==> src/rtl/riscv_pkg.sv <==
// rtl/riscv_pkg.sv - shared load/store encodings, LSU state type and request legality check
package riscv_pkg;

    localparam logic [2:0] F3_B  = 3'd0;
    localparam logic [2:0] F3_H  = 3'd1;
    localparam logic [2:0] F3_W  = 3'd2;
    localparam logic [2:0] F3_BU = 3'd4;
    localparam logic [2:0] F3_HU = 3'd5;

    typedef enum logic [1:0] {
        IDLE  = 2'd0,
        READ  = 2'd1,
        WRITE = 2'd2,
        RESP  = 2'd3
    } lsu_state_t;

    // High when the request must be answered with an error and never touch memory.
    function automatic logic lsu_req_bad(input logic we, input logic [2:0] f3, input logic [1:0] addr_lo);
        logic legal;
        logic misaligned;
        if (we) begin
            legal = (f3 == F3_B) || (f3 == F3_H) || (f3 == F3_W);
        end else begin
            legal = (f3 == F3_B) || (f3 == F3_H) || (f3 == F3_W) || (f3 == F3_BU) || (f3 == F3_HU);
        end
        case (f3)
            F3_H, F3_HU: misaligned = addr_lo[0];
            F3_W:        misaligned = (addr_lo != 2'b00);
            default:     misaligned = 1'b0;
        endcase
        return !legal || misaligned;
    endfunction

endpackage

==> src/rtl/lsu_byte_align.sv <==
// rtl/lsu_byte_align.sv - combinational load extraction/extension and store lane merge
module lsu_byte_align
    import riscv_pkg::*;
(
    input  logic [31:0] buf_word,
    input  logic [2:0]  funct3,
    input  logic [1:0]  addr_lo,
    input  logic [31:0] wdata,
    output logic [31:0] load_data,
    output logic [31:0] store_word
);

    logic [31:0] byte_shift;
    logic [31:0] half_shift;
    logic [7:0]  sel_byte;
    logic [15:0] sel_half;

    // Lane i of the buffer lives in bits [8i+7:8i], so a right shift brings the target lane down.
    assign byte_shift = buf_word >> {addr_lo, 3'b000};
    assign half_shift = buf_word >> {addr_lo[1], 4'b0000};
    assign sel_byte   = byte_shift[7:0];
    assign sel_half   = half_shift[15:0];

    always_comb begin
        load_data = 32'h0;
        case (funct3)
            F3_B:    load_data = {{24{sel_byte[7]}}, sel_byte};
            F3_H:    load_data = {{16{sel_half[15]}}, sel_half};
            F3_W:    load_data = buf_word;
            F3_BU:   load_data = {24'h0, sel_byte};
            F3_HU:   load_data = {16'h0, sel_half};
            default: load_data = 32'h0;
        endcase
    end

    always_comb begin
        store_word = buf_word;
        case (funct3)
            F3_B:    store_word[{addr_lo, 3'b000} +: 8]      = wdata[7:0];
            F3_H:    store_word[{addr_lo[1], 4'b0000} +: 16] = wdata[15:0];
            F3_W:    store_word = wdata;
            default: store_word = buf_word;
        endcase
    end

endmodule

==> src/rtl/riscv_lsu.sv <==
// rtl/riscv_lsu.sv - single-outstanding load/store unit with read-modify-write sub-word stores
module riscv_lsu
    import riscv_pkg::*;
#(
    parameter int MEM_LATENCY = 1
)
(
    input  logic            clk,
    input  logic            rst_b,
    input  logic            req_valid,
    output logic            req_ready,
    input  logic            req_we,
    input  logic [2:0]      req_funct3,
    input  logic [31:0]     req_addr,
    input  logic [31:0]     req_wdata,
    output logic            resp_valid,
    output logic            resp_err,
    output logic [31:0]     resp_rdata,
    output logic [31:0]     mem_addr,
    input  logic [0:3][7:0] mem_data_out,
    output logic [0:3][7:0] mem_data_in,
    output logic            mem_write_en
);

    localparam int CW = (MEM_LATENCY > 1) ? $clog2(MEM_LATENCY) : 1;
    localparam logic [CW-1:0] CNT_LOAD = CW'(MEM_LATENCY - 1);

    lsu_state_t    state;
    lsu_state_t    state_nxt;
    logic [CW-1:0] cnt;
    logic          we_q;
    logic          err_q;
    logic [2:0]    f3_q;
    logic [31:0]   addr_q;
    logic [31:0]   wdata_q;
    logic [31:0]   buf_q;
    logic [31:0]   mem_word;
    logic [31:0]   load_data;
    logic [31:0]   store_word;
    logic          accept;
    logic          req_bad;
    logic          read_done;

    assign accept    = req_valid && (state == IDLE);
    assign req_bad   = lsu_req_bad(req_we, req_funct3, req_addr[1:0]);
    assign read_done = (state == READ) && (cnt == '0);
    assign mem_word  = {mem_data_out[3], mem_data_out[2], mem_data_out[1], mem_data_out[0]};

    always_ff @(posedge clk or negedge rst_b) begin
        if (!rst_b) begin
            state <= IDLE;
        end else begin
            state <= state_nxt;
        end
    end

    always_comb begin
        state_nxt = state;
        case (state)
            IDLE: begin
                if (accept) begin
                    if (req_bad) begin
                        state_nxt = RESP;
                    end else if (!req_we) begin
                        state_nxt = READ;
                    end else if (req_funct3 == F3_W) begin
                        state_nxt = WRITE;
                    end else begin
                        state_nxt = READ;
                    end
                end
            end
            READ: begin
                if (cnt == '0) begin
                    state_nxt = we_q ? WRITE : RESP;
                end
            end
            WRITE:   state_nxt = RESP;
            RESP:    state_nxt = IDLE;
            default: state_nxt = IDLE;
        endcase
    end

    // Request latches, latency counter and read buffer; the counter is preloaded on accept.
    always_ff @(posedge clk or negedge rst_b) begin
        if (!rst_b) begin
            we_q    <= 1'b0;
            err_q   <= 1'b0;
            f3_q    <= 3'd0;
            addr_q  <= 32'h0;
            wdata_q <= 32'h0;
            cnt     <= '0;
            buf_q   <= 32'h0;
        end else begin
            if (accept) begin
                we_q    <= req_we;
                err_q   <= req_bad;
                f3_q    <= req_funct3;
                addr_q  <= req_addr;
                wdata_q <= req_wdata;
                cnt     <= CNT_LOAD;
            end else if ((state == READ) && (cnt != '0)) begin
                cnt <= cnt - CW'(1);
            end
            if (read_done) begin
                buf_q <= mem_word;
            end
        end
    end

    lsu_byte_align u_align (
        .buf_word   (buf_q),
        .funct3     (f3_q),
        .addr_lo    (addr_q[1:0]),
        .wdata      (wdata_q),
        .load_data  (load_data),
        .store_word (store_word)
    );

    assign req_ready    = (state == IDLE);
    assign resp_valid   = (state == RESP);
    assign resp_err     = (state == RESP) && err_q;
    assign resp_rdata   = ((state == RESP) && !err_q && !we_q) ? load_data : 32'h0;
    assign mem_addr     = {addr_q[31:2], 2'b00};
    assign mem_write_en = (state == WRITE);

    always_comb begin
        for (int i = 0; i < 4; i++) begin
            mem_data_in[i] = mem_write_en ? store_word[8*i +: 8] : 8'h00;
        end
    end

endmodule

==> config.mk <==
export PLATFORM = asap7
export DESIGN_NAME = riscv_lsu
export DESIGN_NICKNAME = d
export VERILOG_FILES = /design/src/rtl/riscv_pkg.sv /design/src/rtl/lsu_byte_align.sv /design/src/rtl/riscv_lsu.sv
export SDC_FILE = /design/constraint.sdc
export NUM_CORES = 1
export LEC_CHECK = 0
export ABC_CLOCK_PERIOD_IN_PS = 360
export CAP_MARGIN = 20
export CORE_UTILIZATION = 39
export CORNER = TC
export DETAILED_ROUTE_END_ITERATION = 8
export DONT_BUFFER_PORTS = 1
export SYNTH_ARGS = -nofsm -noshare
export SYNTH_HDL_FRONTEND = slang
export SYNTH_SLANG_ARGS = --single-unit
==> constraint.sdc <==
# times in ps, capacitances in fF
create_clock -name clk -period 360 [get_ports clk]
set_input_delay 54 -clock clk [delete_from_list [all_inputs] [get_ports clk]]
set_output_delay 54 -clock clk [all_outputs]
set_load 2 [all_outputs]
==> summary.md, run 1 <==
| Metric | Value |
|---|---|
| Static leakage | `71.31 nW` |
| M3 wire len | `1208 µm` |
| Max Slew Vio Count | `0` |
| Antenna fix cells | `0` |
| Unrepaired setup endpoints after global routing | `true` |
| Wire length on M2 | `796 µm` |
| Worst-Margin Slew | `192.6 ps` |
| Max-Slew Margin vs Limit | `39.82%` |
| GPL Wtd Cong | `0.5778` |
| Yosys top cell by area | `DFFASRHQNx1` |
| Htree depth | `3` |
| Arrival @ worst endpoint | `330 ps` |
| Crit path from | `addr_q[1]$_DFFE_PN0P_` |
| Yosys warns | `1` |
| Worst Path Max Fanout | `8` |
| Hold Path Class | `primary input to register` |
| Routed WL | `2402 µm` |
| M4 Wirelength | `308 µm` |
| Initial core utilization | `39.79%` |
| Layout Skew | `3.477 ps` |
| Finished Layout Cells | `1009` |
| Min Tclk post-route | `383.7 ps` |
| Final ANT Viol Nets | `0` |
| Nature of the critical path endpoint | `output pin` |
| First-pass GRT wire length | `3427 µm` |
| Sequential cell area fraction in the yosys report | `44.44%` |
| Drt first pass iters | `4` |
| Synth Instances | `640` |
| Kind of critical path | `register to output pin` |
| Placed cells | `795` |
| P&R area growth vs syn | `23.39%` |
| Peak supply drop | `5840 µV` |
| Total gr overflow | `0` |
| Max_cap viols | `0` |
| Final worst slack | `-23.74 ps` |
| CTS tree | `built` |
| Worst-skew pair later-pin latency | `65 ps` |
| Hpwl dp | `1728 µm` |
| R2R depth | `6` |
| Root Driver | `BUFx4` |
| Largest net degree at the start of global routing | `105` |
| R2r setup slk | `77 ps` |
| Violated checks | `setup timing` |
| Clock tree sinks | `104` |
| Maximum clock insertion buffer count | `2` |
| Cell variety after synth | `31` |
| Fin nets | `998` |
| Post-Syn Area | `88.71 µm²` |
| Capturing point of the worst reg2reg path | `wdata_q[18]$_DFFE_PN0P_` |
| Crit share post-route | `106.6%` |
| Die height | `17.08 µm` |
| Number of global-route vias before repair | `6364` |
| Core Footprint | `222.9 µm²` |
| Most common cell after layout, fill and taps aside | `BUFx2` |
| WP data required | `306 ps` |
| Status | `complete, but fails checks` |
| Crit path to | `resp_rdata[10]` |
| Die area | `291.8 µm²` |
| Pwr/cell area | `20540 nW/µm²` |
| Cell Rows | `55` |
| Area contributors post-synth | `DFFASRHQNx1, NOR2x1, AO21x1` |
| Final setup violation count | `40` |
| Die X | `17.08 µm` |
| Ports | `203` |
| Fillers | `1103` |
| Flops & latches, synth | `104` |
| Post-DR vias/cell | `6.962` |
| Most frequent cells in the layout | `BUFx2, NOR2x1, AO21x1, DFFASRHQNx1, TIEHIx1` |
| Startpoint Class | `register` |
| Clk pin slew, worst setup/hold paths | `30 ps` |
| Drt wl/cell | `2.381 µm` |
| Hold violation total from the final report | `0` |
| FF-to-FF Start | `state[0]$_DFFE_PN0P_` |
| # DRC | `0` |
| Syn avg cell area | `0.1386 µm²` |
| First DRT Iteration DRCs | `123` |
| Vias | `7025` |
| Proportion of layout cells with a drive suffix above 1 | `38.38%` |
| PortBufs | `0` |
| Power, Total | `2.248 mW` |
| Top-area cell type share of the netlist area | `44.44%` |
| Fmax | `2606 MHz` |
| Total CTS buffers | `9` |
| Global-route usage over all layers | `9.532%` |
==> flip-flops by register name, summed over array words and instances, names as in the netlist <==
register	count
wdata_q	32
buf_q	32
we_q	1
err_q	1
addr_q	32
state	2
f3_q	3
cnt	1
==> per-layer routing <==
layer / track usage (%) / vias up / part of all wire [%]
M1: - / 2557 / -
M2: 19.67 / 3835 / 33
M3: 20.26 / 533 / 50
M4: 4.121 / 100 / 13
M5: 2.473 / 0 / 3.7
M6: 0 / 0 / 0
M7: 0 / - / 0
==> critical path, cell delays in order (launching register included) <==
cell and delay, ps:
DFFASRHQNx1 71, BUFx3 29, AND2x4 19, AO21x2 30, OAI21x1 23, AND4x2 56, OA21x2 34
==> worst min-delay path by stage <==
stage,from,endpoint,cells past startpoint
floorplan,rst_b,addr_q[0]$_DFFE_PN0P_,0
global placement,rst_b,buf_q[2]$_DFFE_PN0P_,0
detailed placement,rst_b,buf_q[2]$_DFFE_PN0P_,0
CTS,req_addr[3],addr_q[3]$_DFFE_PN0P_,2
global route,mem_data_out[23],buf_q[15]$_DFFE_PN0P_,2
finish,req_addr[0],addr_q[0]$_DFFE_PN0P_,2
==> kinds of logic after synthesis <==
logic type	share of synthesized area [%]
buf+inv	9.352
compound gates	26.43
other cells	0.09862
flops	44.44
simple gates	19.67
==> where the power goes <==
part,internal (mW),switching (mW)
clock,0.0654,0.115
sequential,0.579,0.203
combinational,0.597,0.689
==> final cells by class <==
| type | instances | area [µm²] | share of cell area, % |
|---|---|---|---|
| inverter | 49 | 2.318 | 2.118 |
| tap | 110 | 3.208 | 2.931 |
| sequential | 104 | 39.42 | 36.02 |
| timing repair buffer | 213 | 16.66 | 15.23 |
| clock inverter | 4 | 0.3499 | 0.3197 |
| clock buffer | 11 | 1.196 | 1.092 |
| tie | 106 | 4.636 | 4.236 |
| multi-input combinational | 412 | 41.66 | 38.06 |
==> synthesized netlist by cell type (all sizes together) <==
| library cell | instances |
|---|---|
| OAI22 | 10 |
| TIEHI | 1 |
| INV | 49 |
| AND4 | 1 |
| AO21 | 118 |
| OA211 | 9 |
| NOR2 | 143 |
| AOI21 | 12 |
| OR2 | 9 |
| OA22 | 2 |
| AND3 | 5 |
| BUF | 75 |
| DFFASRHQN | 104 |
| OR3 | 12 |
| AND2 | 12 |
| OAI21 | 3 |
| OA222 | 30 |
| OA21 | 28 |
| OR4 | 1 |
| AND5 | 1 |
| NAND2 | 12 |
| TIELO | 1 |
| AOI221 | 1 |
| AO211 | 1 |
==> stage by stage <==
step	setup slack (ps)	util (%)	TNS [ps]	cell area, µm²	hold WS [ps]
detailed placement	26.97	41.28	0	92.03	36.50
CTS	-21.36	46.67	-425.1	104.0	0.01246
global placement	35.01	41.28	0	92.03	36.03
global route	-31.34	49.10	-897.4	109.5	0.05553
floorplan	72.28	-	0	93.25	32.84
finish	-23.74	49.10	-456.2	109.5	4.302
==> repair_timing <==
action                     in CTS  in global routing
hold endpoints to repair      206                 70
setup buffers                   8                  5
pin swaps                      27                 26
setup endpoints to repair      61                 63
cloned                          1                  1
hold buffers                  121                 63
(Power assumes the default switching activity.)
==> inputs of run 2 (changes only) <==
--- a/config.mk
+++ b/config.mk
@@ -9,6 +9,7 @@
 export CAP_MARGIN = 20
 export CORE_UTILIZATION = 39
 export CORNER = TC
+export CTS_BUF_LIST = BUFx8_ASAP7_75t_R
 export DETAILED_ROUTE_END_ITERATION = 8
 export DONT_BUFFER_PORTS = 1
 export SYNTH_ARGS = -nofsm -noshare
==> summary.md, run 2 (synthesized netlist as in run 1, its figures left out) <==
| Metric | Value |
|---|---|
| Layout Skew | `2.251 ps` |
| Die height | `17.08 µm` |
| Crit path from | `addr_q[1]$_DFFE_PN0P_` |
| Worst Path Max Fanout | `8` |
| Core Footprint | `222.9 µm²` |
| Hold violation total from the final report | `0` |
| Die X | `17.08 µm` |
| Ports | `203` |
| Crit path to | `resp_rdata[10]` |
| Peak supply drop | `5781 µV` |
| Finished Layout Cells | `919` |
| Number of global-route vias before repair | `6169` |
| Arrival @ worst endpoint | `318 ps` |
| Levels on crit path | `6` |
| WP data required | `306 ps` |
| Hold Path Class | `primary input to register` |
| Unrepaired setup endpoints after global routing | `true` |
| Sequential Power Share | `36.0%` |
| P&R area growth vs syn | `15.61%` |
| Largest stage delay on the critical path | `71 ps` |
| Total CTS buffers | `9` |
| First-pass GRT wire length | `3347 µm` |
| Drt wl/cell | `2.508 µm` |
| Fin nets | `908` |
| Sw frac | `44.57%` |
| Final worst slack | `-11.74 ps` |
| Final ANT Viol Nets | `0` |
| R2R depth | `6` |
| Max-Slew Margin vs Limit | `39.07%` |
| Worst-Margin Slew | `195.0 ps` |
| Max_cap viols | `0` |
| Post-DR vias/cell | `7.111` |
| Pwr/cell area | `21240 nW/µm²` |
| Hpwl dp | `1728 µm` |
| Proportion of layout cells with a drive suffix above 1 | `30.41%` |
| Placed cells | `795` |
| Fmax | `2690 MHz` |
| Fillers | `1116` |
| Htree depth | `3` |
| GPL Wtd Cong | `0.5778` |
| Root Driver | `BUFx8` |
| Antenna fix cells | `0` |
| Nature of the critical path endpoint | `output pin` |
| Kind of critical path | `register to output pin` |
| Cell Rows | `55` |
| Final setup violation count | `24` |
| R2r setup slk | `87 ps` |
| Drt first pass iters | `3` |
| Max Slew Vio Count | `0` |
| PortBufs | `0` |
| Critical path buffers and inverters | `1` |
| Global-route usage over all layers | `9.324%` |
| Routed WL | `2305 µm` |
| Vias | `6535` |
| Maximum clock insertion buffer count | `2` |
| First DRT Iteration DRCs | `110` |
| Startpoint Class | `register` |
| Most frequent cells in the layout | `NOR2x1, AO21x1, DFFASRHQNx1, TIEHIx1, BUFx2` |
| Violated checks | `setup timing` |
| Clock tree sinks | `104` |
| CP max stage cell | `DFFASRHQNx1` |
| Registers with the most flip-flops | `addr_q: 32 flops, buf_q: 32 flops, wdata_q: 32 flops` |
| Static leakage | `64.42 nW` |
| DP Area | `92.03 µm²` |
| Worst-skew pair later-pin latency | `54 ps` |
| Most common cell after layout, fill and taps aside | `NOR2x1` |
| Clk pin slew, worst setup/hold paths | `19 ps` |
| Final Cell Area | `102.6 µm²` |
| CP top delay family | `compound AO/OA/AOI/OAI gates` |
| Comb pwr share | `54.4%` |
| Min Tclk post-route | `371.7 ps` |
| Sw Pwr | `0.9708 mW` |
| Status | `complete, but fails checks` |
| Die area | `291.8 µm²` |
| Total gr overflow | `0` |
| FF-to-FF Start | `state[0]$_DFFE_PN0P_` |
| Internal | `1.207 mW` |
| Initial core utilization | `39.79%` |
| Crit share post-route | `103.3%` |
| Crit-path cells | `BUFx3 > AND2x4 > AO21x2 > OAI21x1 > AND4x2 > OA21x2` |
| Largest net degree at the start of global routing | `105` |
| Clock power share | `9.6%` |
| Capturing point of the worst reg2reg path | `buf_q[20]$_DFFE_PN0P_` |
| # DRC | `0` |
| CTS tree | `built` |
-- run 2: per-stage QoR --
step | total power [mW] | setup TNS (ps) | utilization (%) | hold slack (ps) | worst slack (ps)
after CTS | 2.158 | -79.84 | 45.42 | 0.02298 | -10.36
final | 2.178 | -118.4 | 46.00 | 3.881 | -11.74
after detailed placement | 1.909 | 0 | 41.28 | 36.50 | 26.97
after global placement | 1.895 | 0 | 41.28 | 36.03 | 35.01
after floorplan | 1.842 | 0 | - | 32.84 | 72.28
after global routing | 2.254 | -341.2 | 46.00 | 1.476 | -19.97
-- run 2: per-layer routing --
metal  routed length [µm]  global-route usage (%)  part of all wire (%)  vias to the layer above
M7                      0                       0                     0                        -
M6                      0                       0                     0                        0
M5                    103                   3.095                   4.5                        0
M4                    289                   4.080                    13                      113
M3                   1137                   19.40                    49                      497
M2                    775                   19.09                    34                     3548
M1                      -                       -                     -                     2377
-- run 2: worst min-delay path by stage --
stage                startpoint               endpoint  slack, ps  cells after the start
2_1_floorplan             rst_b  addr_q[0]$_DFFE_PN0P_         33                      0
3_3_place_gp              rst_b   buf_q[2]$_DFFE_PN0P_         36                      0
3_5_place_dp              rst_b   buf_q[2]$_DFFE_PN0P_         36                      0
4_1_cts        mem_data_out[22]  buf_q[14]$_DFFE_PN0P_       0.02                      1
5_1_grt               req_valid   state[0]$_DFFE_PN0P_          1                      2
6_report              req_valid   state[0]$_DFFE_PN0P_          4                      2
-- run 2: final cells by class --
cell class | instances | area, µm² | share of cell area, %
Tap cell | 110 | 3.208 | 3.128
Clock inverter | 6 | 0.4520 | 0.4407
Sequential cell | 104 | 39.42 | 38.44
Multi-Input combinational cell | 412 | 41.23 | 40.20
Clock buffer | 9 | 1.575 | 1.535
Tie cell | 106 | 4.636 | 4.521
Timing Repair Buffer | 123 | 9.798 | 9.554
Inverter | 49 | 2.231 | 2.175
-- run 2: repair_timing --
item / CTS / global route
gates cloned: 1 / 1
setup endpoints to repair: 48 / 56
hold buffers: 91 / 10
setup buffers: 3 / 4
hold endpoints to repair: 194 / 10
pin swaps: 8 / 26
-- run 2: power groups by stage --
stage	registers [mW]	logic [mW]	clock network (mW)
after floorplan	0.737	1.10	0
after global placement	0.796	1.10	0
after detailed placement	0.796	1.11	0
after CTS	0.787	1.16	0.213
after global routing	0.794	1.24	0.222
final	0.785	1.18	0.209
==> inputs of run 3 (changes only) <==
--- a/config.mk
+++ b/config.mk
@@ -6,12 +6,13 @@
 export NUM_CORES = 1
 export LEC_CHECK = 0
 export ABC_CLOCK_PERIOD_IN_PS = 360
+export BUFFER_PORTS_ARGS = -buffer_cell BUFx2_ASAP7_75t_R
 export CAP_MARGIN = 20
-export CORE_UTILIZATION = 39
+export CORE_UTILIZATION = 55
 export CORNER = TC
 export CTS_BUF_LIST = BUFx8_ASAP7_75t_R
 export DETAILED_ROUTE_END_ITERATION = 8
-export DONT_BUFFER_PORTS = 1
+export PLACE_DENSITY = 0.84
 export SYNTH_ARGS = -nofsm -noshare
 export SYNTH_HDL_FRONTEND = slang
 export SYNTH_SLANG_ARGS = --single-unit
==> summary.md, run 3 (synthesized netlist as in run 1, its figures left out) <==
| Metric | Value |
|---|---|
| Status | `complete, but fails checks` |
| Violated checks | `setup timing` |
| Drt first pass iters | `4` |
| Initial core utilization | `56.52%` |
| Total gr overflow | `0` |
| Worst Path Max Fanout | `8` |
| Worst-skew pair later-pin latency | `56 ps` |
| Crit-path cells | `BUFx6f > AND2x4 > AO21x2 > OAI21x1 > AND4x2 > OA21x2 > BUFx6f` |
| Vias | `7093` |
| Crit share post-route | `105.3%` |
| Hpwl dp | `1695 µm` |
| Post-DR vias/cell | `6.988` |
| Worst-Margin Slew | `150.0 ps` |
| Min Tclk post-route | `379.2 ps` |
| Internal | `1.381 mW` |
| Final ANT Viol Nets | `0` |
| Die area | `216.1 µm²` |
| Most used cell along the critical path | `BUFx6f` |
| Proportion of layout cells with a drive suffix above 1 | `39.33%` |
| Root Driver | `BUFx8` |
| Max-Slew Margin vs Limit | `53.12%` |
| Total CTS buffers | `9` |
| Nature of the critical path endpoint | `output pin` |
| Largest stage delay on the critical path | `67 ps` |
| Peak supply drop | `6012 µV` |
| CTS tree | `built` |
| Pwr/cell area | `21140 nW/µm²` |
| Final worst slack | `-19.24 ps` |
| Comb pwr share | `58.0%` |
| Max_cap viols | `0` |
| Post-Place Setup Slack | `26.12 ps` |
| Clock tree sinks | `104` |
| Global-route usage over all layers | `12.36%` |
| Cell Rows | `46` |
| Number of global-route vias before repair | `6732` |
| Kind of critical path | `register to output pin` |
| Placed cells | `983` |
| Most frequent cells in the layout | `NOR2x1, BUFx2, AO21x1, DFFASRHQNx1, TIEHIx1` |
| First-pass GRT wire length | `3348 µm` |
| Die height | `14.70 µm` |
| Max Slew Vio Count | `0` |
| Layout Skew | `3.193 ps` |
| Clock power share | `9.4%` |
| Unrepaired setup endpoints after global routing | `true` |
| Fillers | `778` |
| Hold violation total from the final report | `0` |
| Htree depth | `3` |
| Most common cell after layout, fill and taps aside | `NOR2x1` |
| WP data required | `306 ps` |
| CP max stage cell | `DFFASRHQNx1` |
| Hold Path Class | `primary input to asynchronous set/reset pin` |
| First DRT Iteration DRCs | `235` |
| Sw Pwr | `1.015 mW` |
| PortBufs | `200` |
| Largest net degree at the start of global routing | `76` |
| Routed WL | `2204 µm` |
| Sw frac | `42.36%` |
| Startpoint Class | `register` |
| GPL Wtd Cong | `0.6146` |
| Static leakage | `84.98 nW` |
| P&R area growth vs syn | `27.76%` |
| Registers with the most flip-flops | `addr_q: 32 flops, buf_q: 32 flops, wdata_q: 32 flops` |
| Clk pin slew, worst setup/hold paths | `19 ps` |
| Arrival @ worst endpoint | `325 ps` |
| Fin nets | `1021` |
| Die X | `14.70 µm` |
| Core Footprint | `156.9 µm²` |
| Fmax | `2637 MHz` |
| Ports | `203` |
| Sequential Power Share | `32.6%` |
| Final setup violation count | `49` |
| Drt wl/cell | `2.171 µm` |
| Antenna fix cells | `0` |
| Maximum clock insertion buffer count | `2` |
| Finished Layout Cells | `1015` |
| # DRC | `0` |
| Final TNS setup | `-382.6 ps` |
==> run 3: metal layers <==
metal  GRT usage (%)  vias to the layer above  routed length, µm
M1                 -                     2602                  -
M2             25.18                     3733                661
M3             24.92                      643               1085
M4             6.421                      115                345
M5             4.325                        0                112
M6                 0                        0                  0
M7                 0                        -                  0
==> run 3: worst paths after layout <==
path / start / endpoint / slack, ps / depth (start not counted)
min: rst_b / buf_q[1]$_DFFE_PN0P_ / 6 / 1
max reg2reg: state[0]$_DFFE_PN0P_ / wdata_q[16]$_DFFE_PN0P_ / 91 / 5
max in group asynchronous: rst_b / buf_q[30]$_DFFE_PN0P_ / 229 / 2
min in group clk: req_addr[19] / addr_q[19]$_DFFE_PN0P_ / 14 / 2
min reg2reg: cnt$_DFFE_PN0P_ / cnt$_DFFE_PN0P_ / 65 / 1
max: addr_q[1]$_DFFE_PN0P_ / resp_rdata[15] / -19 / 7
==> run 3: cell type report <==
type	instances	area [µm²]	area share, %
multi-input combinational	411	41.16	36.32
tap	92	2.683	2.367
clock buffer	10	1.750	1.544
inverter	49	2.274	2.007
sequential	104	39.42	34.79
timing repair buffer	237	20.69	18.26
clock inverter	6	0.7144	0.6304
tie	106	4.636	4.091
==> run 3: what timing repair did <==
action | CTS | global route
pin swaps | 38 | 25
cloned | 1 | 1
setup endpoints to repair | 63 | 64
resized for setup | 62 | 42
hold buffers | 0 | 0
setup buffers | 10 | 4
hold endpoints to repair | 0 | 0
==> run 3: metrics by stage <==
stage                     hold WS (ps)  util (%)  instance area [µm²]  power [mW]
after floorplan                  32.84         -                93.25       1.842
after global placement           62.24     67.98                106.7       2.029
after detailed placement         63.97     67.98                106.7       2.053
after CTS                        8.474     71.10                111.6       2.340
after global routing             5.459     72.21                113.3       2.470
final                            5.549     72.21                113.3       2.395
==> run 3: critical path, delay by kind of cell (launching register included) <==
kind                   cells  cell delay, ps
flip-flops                 1              67
AND/OR/NAND/NOR            2              74
buffers and inverters      2              42
AO/OA/AOI/OAI              3              83
==> run 3: power groups by stage <==
stage	combinational (mW)	sequential [mW]	clock (mW)
after floorplan	1.10	0.737	0
after detailed placement	1.27	0.787	0
after global routing	1.44	0.791	0.237
after CTS	1.33	0.779	0.226
final	1.39	0.782	0.224
after global placement	1.24	0.785	0
